## config.mk

```make
export PLATFORM = asap7
export DESIGN_NAME = crm_diag_seq
export DESIGN_NICKNAME = d
export VERILOG_FILES = /design/src/rtl/crm_diag_seq.sv
export SDC_FILE = /design/constraint.sdc
export NUM_CORES = 1
export LEC_CHECK = 0
export ABC_AREA = 1
export BUFFER_PORTS_ARGS = -buffer_cell BUFx2_ASAP7_75t_R
export CORE_MARGIN = 1
export CORE_UTILIZATION = 52
export CORNER = TC
export DETAILED_ROUTE_END_ITERATION = 10
export PLACE_DENSITY = 0.78
export SETUP_SLACK_MARGIN = 50.0
export SLEW_MARGIN = 5
export SYNTH_ARGS = -nofsm -noshare
export SYNTH_HDL_FRONTEND = slang
export SYNTH_SLANG_ARGS = --single-unit
export TNS_END_PERCENT = 30
```

## constraint.sdc

```tcl
# times in ps, capacitances in fF
create_clock -name clk_crm_00_h -period 324 [get_ports clk_crm_00_h]
set_clock_uncertainty 20 [all_clocks]
set_input_delay 64.8 -clock clk_crm_00_h [delete_from_list [all_inputs] [get_ports clk_crm_00_h]]
set_output_delay 64.8 -clock clk_crm_00_h [all_outputs]
set_load 1 [all_outputs]
```

## src/rtl/crm_diag_seq.sv

```systemverilog
// crm_diag_seq -- CRAM diagnostic sequencer.
//
// Takes one request at a time and turns it into DIAG LOAD FUNC 05x /
// DIAG READ FUNC 14x bus transactions toward the CRM board slices:
//   op 00  load     : ADR(func 7), WR slices 0..N_SLICES-1
//   op 01  read     : ADR(func 7), RD slices 0..N_SLICES-1
//   op 10  load+vfy : ADR, WR slices, ADR, RD slices, CMP
//   op 11  reserved : behaves as read
// Each transaction holds the strobe for HOLD_CYC cycles, then one gap
// cycle with both strobes low.  diag_func_h and ebus_out_h stay stable
// for the whole transaction, gap included.
//
// Handshake: req_h is a request qualified only while the sequencer is
// idle (busy_h low and done_h low).  A request seen in IDLE is accepted
// on that edge; busy_h rises the next cycle and stays high until the
// sequencer returns to IDLE.  Requests while busy are dropped, not queued.
// done_h pulses for one cycle; rdata_h and err_h are valid with it and
// hold until the next accept.
//
// Ports:
//   clk_crm_00_h        clock, rising edge
//   mr_reset_01_h       synchronous active-high reset
//   req_h, op_h, adr_h, wdata_h      request and its operands
//   busy_h, done_h, err_h, rdata_h   status and read-back result
//   diag_load_strobe_h, diag_read_strobe_h, diag_func_h   diag bus control
//   ebus_out_h, ebus_in_h            diag bus data
//   state_dbg           current FSM state (debug visibility)

module crm_diag_seq #(
  parameter int WORD_W   = 84,
  parameter int SLICE_W  = 12,
  parameter int N_SLICES = 7,
  parameter int HOLD_CYC = 2
) (
  input  logic               clk_crm_00_h,
  input  logic               mr_reset_01_h,
  input  logic               req_h,
  input  logic [1:0]         op_h,
  input  logic [10:0]        adr_h,
  input  logic [WORD_W-1:0]  wdata_h,
  output logic               busy_h,
  output logic               done_h,
  output logic               err_h,
  output logic [WORD_W-1:0]  rdata_h,
  output logic               diag_load_strobe_h,
  output logic               diag_read_strobe_h,
  output logic [2:0]         diag_func_h,
  output logic [SLICE_W-1:0] ebus_out_h,
  input  logic [SLICE_W-1:0] ebus_in_h,
  output logic [2:0]         state_dbg
);

  typedef enum logic [2:0] {
    S_IDLE = 3'd0,
    S_ADR  = 3'd1,
    S_WR   = 3'd2,
    S_RD   = 3'd3,
    S_CMP  = 3'd4,
    S_DONE = 3'd5
  } state_t;

  localparam logic [3:0] HOLD_LAST  = 4'(HOLD_CYC - 1);
  localparam logic [3:0] GAP_CYC    = 4'(HOLD_CYC);
  localparam logic [2:0] LAST_SLICE = 3'(N_SLICES - 1);
  localparam logic [2:0] FUNC_ADR   = 3'd7;

  state_t              state;
  logic [1:0]          op_q;
  logic [10:0]         adr_q;
  logic [WORD_W-1:0]   wdata_q;
  logic                verify;   // set after the write pass of a load+verify
  logic [2:0]          slice;
  logic [3:0]          cyc;      // position inside the current transaction

  assign state_dbg = state;

  always_ff @(posedge clk_crm_00_h) begin
    if (mr_reset_01_h) begin
      state              <= S_IDLE;
      op_q               <= '0;
      adr_q              <= '0;
      wdata_q            <= '0;
      verify             <= 1'b0;
      slice              <= '0;
      cyc                <= '0;
      busy_h             <= 1'b0;
      done_h             <= 1'b0;
      err_h              <= 1'b0;
      rdata_h            <= '0;
      diag_load_strobe_h <= 1'b0;
      diag_read_strobe_h <= 1'b0;
      diag_func_h        <= '0;
      ebus_out_h         <= '0;
    end else begin
      case (state)
        S_IDLE: begin
          if (req_h) begin
            op_q               <= op_h;
            adr_q              <= adr_h;
            wdata_q            <= wdata_h;
            err_h              <= 1'b0;
            rdata_h            <= '0;
            verify             <= 1'b0;
            slice              <= '0;
            cyc                <= '0;
            busy_h             <= 1'b1;
            state              <= S_ADR;
            // The address transaction starts in the very next cycle.
            diag_load_strobe_h <= 1'b1;
            diag_func_h        <= FUNC_ADR;
            ebus_out_h         <= SLICE_W'(adr_h);
          end
        end

        S_ADR, S_WR, S_RD: begin
          if (cyc == GAP_CYC) begin
            // Gap cycle: end of this transaction, set up the next one so
            // its strobe is visible in the following cycle.
            cyc <= '0;
            if (state == S_ADR) begin
              // ops 00 and 10 have bit 0 clear; the verify flag turns the
              // second address pass of a load+verify into a read.
              if (!verify && !op_q[0]) begin
                state              <= S_WR;
                diag_load_strobe_h <= 1'b1;
                diag_func_h        <= 3'd0;
                ebus_out_h         <= wdata_q[SLICE_W-1:0];
              end else begin
                state              <= S_RD;
                diag_read_strobe_h <= 1'b1;
                diag_func_h        <= 3'd0;
                ebus_out_h         <= '0;
              end
            end else if (slice != LAST_SLICE) begin
              slice       <= slice + 3'd1;
              diag_func_h <= slice + 3'd1;
              if (state == S_WR) begin
                diag_load_strobe_h <= 1'b1;
                ebus_out_h         <= wdata_q[SLICE_W*(slice+3'd1) +: SLICE_W];
              end else begin
                diag_read_strobe_h <= 1'b1;
              end
            end else begin
              slice <= '0;
              if (state == S_WR && op_q == 2'b10) begin
                state              <= S_ADR;
                verify             <= 1'b1;
                diag_load_strobe_h <= 1'b1;
                diag_func_h        <= FUNC_ADR;
                ebus_out_h         <= SLICE_W'(adr_q);
              end else if (state == S_RD && op_q == 2'b10) begin
                state       <= S_CMP;
                diag_func_h <= '0;
                ebus_out_h  <= '0;
              end else begin
                state       <= S_DONE;
                done_h      <= 1'b1;
                diag_func_h <= '0;
                ebus_out_h  <= '0;
              end
            end
          end else begin
            if (cyc == HOLD_LAST) begin
              // Last strobe cycle: drop the strobe for the gap and, on a
              // read, take the slice the board is returning now.
              diag_load_strobe_h <= 1'b0;
              diag_read_strobe_h <= 1'b0;
              if (state == S_RD) begin
                rdata_h[SLICE_W*slice +: SLICE_W] <= ebus_in_h;
              end
            end
            cyc <= cyc + 4'd1;
          end
        end

        S_CMP: begin
          err_h  <= (rdata_h != wdata_q);
          done_h <= 1'b1;
          state  <= S_DONE;
        end

        S_DONE: begin
          done_h <= 1'b0;
          busy_h <= 1'b0;
          state  <= S_IDLE;
        end

        default: begin
          state <= S_IDLE;
        end
      endcase
    end
  end

endmodule

```

-- Yosys cells after proc, flatten, opt, wreduce, memory -nomap -nowiden
Cells that the tools add are included.
- bits in registers: 212
- input port bits: 112
- output and inout port bits: 107
- word-level logic and storage cells: 141
- add/sub/neg operators: 4
- multipliers: 2
- equality and inequality tests: 29
- shifts and indexed selects: 3
- muxes and demuxes: 63
- reductions and logical operators: 25
- operator list (kind ; number):
    2-to-1 mux 84 bit ; 4
    one-hot mux 84 bit (2 select lines) ; 1
    bitwise mux 84 bit ; 1
    != test 84 bit ; 1
    variable shift 12 x 34 -> 84 bit (first input constant) ; 1
    indexed part select 12 x 34 -> 84 bit ; 1
    indexed part select 84 x 9 -> 12 bit ; 1
    2-to-1 mux 12 bit ; 6
    2-to-1 mux 3 bit ; 14
    negation 7 -> 34 bit ; 1
    2-to-1 mux 1 bit ; 24
    one-hot mux 12 bit (2 select lines) ; 1
    != test 2 bit (second input constant) ; 10
    AND reduction 6 bit ; 3
    != test 3 bit (second input constant) ; 5
    one-hot mux 3 bit (2 select lines) ; 2
    2-to-1 mux 11 bit ; 1
    != test 5 bit (second input constant) ; 2
    AND reduction 5 bit ; 2
    one-hot mux 3 bit (3 select lines) ; 1
    2-to-1 mux 4 bit ; 2
    != test 4 bit (second input constant) ; 2
    one-hot mux 1 bit (2 select lines) ; 4
    one-hot mux 4 bit (2 select lines) ; 1
    other kinds (22) ; 35

-- Longest topological paths before layout
Gate-level depths: netlist of the first run.
- depth in word-level cells: 8
- mapped depth: 11
- depth with buffers taken out: 9

-- Worst setup path before layout of the first run
Ideal clock, no wire load.
- kind: reg-to-reg
- start: register state[0], in the netlist state_dbg[0]
- end: register rdata_h[58]
- setup time: 18.0 ps
- arrival time: 287.2 ps
- required time: 286.0 ps
- path slack: -1.2 ps
- cell stages (with the launch flop): 9
- path buffers: 2
- clock period less this slack: 325.2 ps
- cells stage by stage: DFFHQNx1 -> NAND2x2 -> NAND2x2 -> INVx3 -> BUFx3 -> AND2x2 -> BUFx3 -> AND3x1 -> OA21x2
- word-level cells in the longest chain between the ends: 4
- elaborated cells on any way between the ends: 12
- classes of those cells: eq/ne: 7; mux: 1; reduce/logical: 4
- RTL lines (what ; line ; source):
    from (decl) ; 67 ; state_t state;
    from (signal assigned) ; 79 ; state <= S_IDLE;
    from (signal assigned) ; 107 ; state <= S_ADR;
    from (signal assigned) ; 124 ; state <= S_WR;
    equality test 3 x 1 -> 1 bit (tied with other cells) ; 95 ; case (state)
    OR reduction 3 bit ; 95 ;
    != test 2 bit (no source line) / nonzero test 2 bit (equally long branches) ; n/a ;
    AND reduction 5 bit (no source line) ; n/a ;
    to (signal, indexed assignment) ; 169 ; rdata_h[SLICE_W*slice +: SLICE_W] <= ebus_in_h;
    to (decl) ; 44 ; output logic [WORD_W-1:0] rdata_h,
Parallel ways exist; a longest one is shown, timed or not.
A chain may end at the register's enable or synchronous reset.

-- Final worst setup path of the first run
- start: register state[0], in the netlist state_dbg[0]
- end: register rdata_h[35]
The elaborated chain is that of the path after synthesis.

==> results of run 1 <==
-- metal layers --
metal / vias to the layer above / part of all wire / track usage
M7: - / 0 / 0
M6: 0 / 0.00019 / 0
M5: 4 / 0.038 / 0.0358
M4: 215 / 0.12 / 0.0340
M3: 1198 / 0.51 / 0.305
M2: 8186 / 0.34 / 0.319
M1: 5746 / - / -
-- registers in the layout, summed over array words and instances (netlist names) --
signal and count:
adr_q 11, busy_h 1, cyc 4, diag_func_h 3, diag_load_strobe_h 1, diag_read_strobe_h 1
done_h 1, ebus_out_h 12, err_h 1, op_q 2, rdata_h 84, slice 3
state_dbg 3, verify 1, wdata_q 84
-- what timing repair did --
action	4_1_cts	5_1_grt
hold endpoints to repair	121	29
gates resized for setup	58	45
hold buffers	197	27
setup buffers	22	28
cloned	4	5
endpoints found under the setup margin	307	307
pin swaps	14	23
-- path summary, 6_finish.rpt --
kind | endpoint | cells after the start | from | slack, ps
hold reg to reg | adr_q[10] | 1 | adr_q[10] | 33
setup reg to reg | rdata_h[35] | 9 | state_dbg[0] | 7
setup / recovery | rdata_h[35] | 9 | state_dbg[0] | 7
hold / removal | ebus_out_h[0] | 6 | adr_h[0] | 3
-- where the power goes --
| group | total [mW] | switching, mW | leakage (nW) | internal (mW) |
|---|---|---|---|---|
| clock network | 0.656 | 0.291 | 8.59 | 0.366 |
| registers | 1.21 | 0.158 | 47.2 | 1.05 |
| logic | 2.58 | 1.43 | 170 | 1.15 |
| total | 4.45 | 1.88 | 226 | 2.57 |
-- final cells by class --
type | instances | area [µm²]
Timing Repair Buffer | 580 | 48.8
Timing Repair inverter | 1 | 0.0583
Multi-Input combinational cell | 928 | 104
Tap cell | 136 | 3.97
Inverter | 188 | 8.70
Clock inverter | 2 | 0.146
Fill cell | 1636 | 105
Sequential cell | 212 | 61.8
Clock buffer | 46 | 6.55
-- metrics by stage --
| step | instance area, µm² | hold WS [ps] | std cells |
|---|---|---|---|
| final | 234 | 2.61 | 2093 |
| after global routing | 234 | 0.00927 | 2093 |
| after CTS | 227 | 0.0930 | 2033 |
| after detailed placement | 200 | 32.7 | 1762 |
| after global placement | 200 | 31.7 | 1762 |
| after floorplan | 180 | 30.6 | 1425 |
-- worst register-to-register path, stage by stage, from the launching register on --
cell and delay [ps]:
DFFHQNx2 68, NAND2x2 28, INVx2 12, AO21x2 28
INVx2 11, OAI21x1 18, BUFx6f 30, BUFx6f 33
OR3x1 34, AOI21x1 13
-- cells in the mapped netlist (all sizes together) (12+ instances only) --
cell / n / area, µm²
DFFHQN: 212 / 61.8
INV: 188 / 8.40
OA21: 178 / 18.2
NAND2: 124 / 11.2
AOI21: 99 / 11.5
BUF: 98 / 7.68
NOR2: 83 / 7.32
XOR2: 73 / 11.7
AO21: 71 / 6.21
OA211: 62 / 7.23
AND3: 61 / 5.45
OAI21: 55 / 6.42
NAND3: 22 / 3.53
AOI22: 20 / 2.92
AND2: 18 / 1.57
OR3: 15 / 1.31
XNOR2: 12 / 1.92
-- cell families after synthesis --
logic type / synth area share
buffers and inverters: 0.0901
and+or+nand+nor: 0.182
AOI/OAI and AO/OA: 0.305
xor gates and xnor gates: 0.0764
DFF: 0.347
==> results_dict.tcl, run 1 <==
set metrics [dict create \
    clk_path_buf_depth 3 \
    fin_crit_sh 0.979 \
    core_area_um2 339 \
    fin_tns_setup_ps 0 \
    num_vias 15300 \
    syn_inst 1425 \
    final_common_cell "BUFx2" \
    yosysUniqueCellTypes 34 \
    avgSynthCellArea_um2 0.125 \
    layout_common_cells "446 x BUFx2, 211 x DFFHQNx1, 178 x OA21x2" \
    clk_latency_ps 100 \
    numPortBuffers 218 \
    first_pass_iters 5 \
    cts.sinks 212 \
    crit_family "buffers and inverters" \
    m2Wirelength_um 1790 \
    diodes 0 \
    status "complete, no violations" \
    syn2layout_area_growth_pct 31.4 \
    synthFlopType "DFFHQNx1" \
    start_util 0.526 \
    leakage_nw 226 \
    power_density_mw_per_mm2 19000 \
    final_max_slew_viol_count 0 \
    crit_fanout 10 \
    via_per_inst 7.33 \
    hold_violations 0 \
    drv_cap 0 \
    fmax_ghz 3.15 \
    grt-ovfl-total 0 \
    crit_type "flop to flop" \
    num_rows 68 \
    worstMarginPinSlew_ps 172 \
    path_clk_slew_ps 16 \
    dr_wl_m4_um 629 \
    slew_headroom 0.462 \
    netlist_area_um2 178 \
    post-route-util 0.691 \
    timing.final.ws_setup_ps 6.85 \
    drtIter0Drc 338 \
    cts_tree "done" \
    grt_pass1_vias 13700 \
    chipHeight_um 20.5 \
    syn-num-nets 1537 \
    cts_buffers 26 \
    grt_max_degree 62 \
    dieArea_um2 421 \
    drive_gt1_frac 0.532 \
    nets 2049 \
    grt_pass1_wl_um 7600 \
    peakVddDrop_mv 7.36 \
    ant_nets 0 \
    cts-root-buf "BUFx4" \
    cp.required_ps 382 \
    synth-async-reset-ratio 0 \
    rsz0062_at_grt "true" \
    drc 0 \
    worstPathArrival_ps 375 \
    ios 219 \
    place_congestion 0.646 \
    cp-start-kind "flop" \
    drt_wl_total_um 5310 \
    yosys_warnings 1 \
    crit_buf_inv 4 \
    crit_chain "NAND2x2 -> INVx2 -> AO21x2 -> INVx2 -> OAI21x1 -> BUFx6f -> BUFx6f -> OR3x1 -> AOI21x1" \
    synth_seq_cells 212 \
    hold_class "primary input to flop" \
    crit_path_end_kind "flop" \
    grt_usage 0.143 \
    dp_hpwl_um 3890 \
    slowest_delay_ps 68 \
    route.detailed.wl_per_inst_um 2.54 \
    seq_area_frac_synth 0.347 \
    place_ws_ps 5.27 \
    htreeDepth 1 \
    dieWidth_um 20.5 \
    cp_slowest_cell "DFFHQNx2" \
    setup_viol 0 \
    finalCriticalPeriod_ps 317 \
    wl_m3_um 2680 \
    finalPower_mw 4.45 \
]
Note: power is estimated with default switching activity, not from simulation.
==> run 2: changes to the inputs <==
--- a/config.mk
+++ b/config.mk
@@ -8,10 +8,10 @@
 export ABC_AREA = 1
 export BUFFER_PORTS_ARGS = -buffer_cell BUFx2_ASAP7_75t_R
 export CORE_MARGIN = 1
-export CORE_UTILIZATION = 52
+export CORE_UTILIZATION = 58
 export CORNER = TC
 export DETAILED_ROUTE_END_ITERATION = 10
-export PLACE_DENSITY = 0.78
+export PLACE_DENSITY = 0.83
 export SETUP_SLACK_MARGIN = 50.0
 export SLEW_MARGIN = 5
 export SYNTH_ARGS = -nofsm -noshare
==> constraint.sdc (replaced) <==
# times in ps, capacitances in fF
create_clock -name clk_crm_00_h -period 350 [get_ports clk_crm_00_h]
set_clock_uncertainty 20 [all_clocks]
set_input_delay 70 -clock clk_crm_00_h [delete_from_list [all_inputs] [get_ports clk_crm_00_h]]
set_output_delay 70 -clock clk_crm_00_h [all_outputs]
set_load 1 [all_outputs]
==> run 2 against run 1 <==
Against the previous run:
- sequential power down 7%
- flip-flop and latch count unchanged
- combinational power down 11%
- fmax down 4.3%
- largest cell class unchanged
- first-iteration DRC count up 8.3%
- via count down 0.94%
- count of clock-buffer cells in the layout unchanged
- worst hold slack better by 1.9 ps
==> results_dict.tcl, run 2 (synthesized netlist as in run 1, its figures left out) <==
set metrics [dict create \
    status "complete, no violations" \
    grt_pass1_wl_um 7600 \
    final_common_cell "BUFx2" \
    finalCriticalPeriod_ps 331 \
    crit_start "state_dbg[0]" \
    timing.final.ws_setup_ps 18.7 \
    wl_m3_um 2550 \
    grt_pass1_vias 13800 \
    crit_path_end_kind "flop" \
    power_switching_mw 1.69 \
    cts_tree "done" \
    ios 219 \
    reg_top3 "rdata_h (84), wdata_q (84), ebus_out_h (12)" \
    layout_common_cells "421 x BUFx2, 210 x DFFHQNx1, 178 x OA21x2" \
    dieWidth_um 19.5 \
    reg2reg_slack_ps 19 \
    start_util 0.590 \
    slowest_delay_ps 69 \
    fin_tns_setup_ps 0 \
    diodes 0 \
    cp_slowest_cell "DFFHQNx2" \
    hold_violations 0 \
    num_vias 15200 \
    first_pass_iters 4 \
    path_clk_slew_ps 15 \
    design_area_um2 226 \
    fmax_ghz 3.02 \
    num_rows 64 \
    drv_cap 0 \
    power_density_mw_per_mm2 17800 \
    cp.required_ps 410 \
    ant_nets 0 \
    htreeDepth 1 \
    r2r_cells 9 \
    m2Wirelength_um 1680 \
    peakVddDrop_mv 8.91 \
    route.detailed.wl_per_inst_um 2.62 \
    place_congestion 0.629 \
    post-route-util 0.746 \
    hold_class "primary input to flop" \
    dieArea_um2 382 \
    clk_latency_ps 101 \
    cts-root-buf "BUFx4" \
    hp-start "wdata_h[71]" \
    rsz0062_at_grt "true" \
    fillers 1354 \
    grt_max_degree 82 \
    intPower_mw 2.31 \
    grt_usage 0.159 \
    cts_buffers 26 \
    drtIter0Drc 366 \
    crit_chain "NAND2x2 -> BUFx3 -> NAND2x2 -> INVx3 -> BUFx12f -> AND3x4 -> INVx1 -> OR3x1 -> AOI21x1" \
    core_area_um2 302 \
    slew_headroom 0.625 \
    place_ws_ps 5.46 \
    chipHeight_um 19.5 \
    crit_type "flop to flop" \
    pwr-share-clk 0.148 \
    drc 0 \
    hold_depth 5 \
    fin_crit_sh 0.947 \
    cts.sinks 212 \
    leakage_nw 216 \
    rr_endpoint "rdata_h[32]" \
    r2r-start "state_dbg[0]" \
    drive_gt1_frac 0.505 \
    dr_wl_m4_um 780 \
    crit_fanout 17 \
    p_comb_frac 0.571 \
    power_frac_seq 0.281 \
    setup_viol 0 \
    worstPathArrival_ps 391 \
    final_max_slew_viol_count 0 \
    numPortBuffers 218 \
    cp-start-kind "flop" \
    path_common_cell "NAND2x2" \
    finalPower_mw 4.00 \
    clk_path_buf_depth 3 \
    nets 1966 \
    worstMarginPinSlew_ps 120 \
    via_per_inst 7.60 \
    drt_wl_total_um 5250 \
    dp_hpwl_um 3660 \
    netSwitchingFraction 0.423 \
    placed_area_um2 196 \
    hold_path_end "wdata_q[71]" \
    grt-ovfl-total 0 \
    syn2layout_area_growth_pct 26.4 \
]
-- run 2: cell count changes in the layout (fill, tap and decap cells not counted), moves of 5 or more --
cell     delta
BUFx3      -45
BUFx2      -25
BUFx6f     -17
NAND3x1     +8
NAND3x2     -8
NAND2x1     -7
NAND2x2     +6
AND5x1      +5
AND5x2      -5
-- run 2: layout make-up --
cell class	instances	area [µm²]	area share
multi-input cells	927	102	0.453
flip-flops and latches	212	61.8	0.274
repair buffers	499	42.8	0.190
inverters	188	8.57	0.0380
clock buffers	46	6.42	0.0284
well taps	128	3.73	0.0165
-- run 2: what timing repair did --
action | in CTS | in global routing
hold buffers | 188 | 4
pin swaps | 22 | 11
setup buffers | 23 | 7
endpoints found under the hold margin | 114 | 4
endpoints found under the setup margin | 191 | 232
cloned | 10 | 5
resized for setup | 66 | 28
-- run 2: power by group through the flow --
stage / clock network [mW] / logic, mW / registers, mW
6_report: 0.592 / 2.29 / 1.13
5_1_grt: 0.614 / 2.34 / 1.13
4_1_cts: 0.588 / 2.13 / 1.12
3_5_place_dp: 0 / 1.84 / 1.14
3_3_place_gp: 0 / 1.83 / 1.14
2_1_floorplan: 0 / 1.59 / 1.11
-- run 2: worst max-delay path by stage --
stage                        end  slack (ps)  cells after the start
floorplan            rdata_h[58]          35                      9
global placement    state_dbg[2]           8                      7
detailed placement  state_dbg[2]           5                      7
CTS                 state_dbg[0]          28                      3
global route            slice[1]          15                     10
finish               rdata_h[32]          19                      9
-- run 2: per-layer routing --
layer,global-route usage,vias up,part of all wire
M4,0.0499,212,0.15
M2,0.355,7974,0.32
M7,0,-,0
M3,0.323,1433,0.49
M1,-,5585,-
M6,0,0,0
M5,0.0443,0,0.046
-- run 2: worst max-delay path: cells and delay by family (launching register included) --
kind,cells,cell delay [ps]
compound gates,1,13
buf+inv,4,84
simple gates,4,117
flops,1,69
-- run 2: through the flow --
stage                     std cells  hold slack (ps)
after floorplan                1425             30.6
after global placement         1717             31.8
after detailed placement       1717             32.8
after CTS                      1984           0.0768
after global routing           2000            0.200
final                          2000             4.52
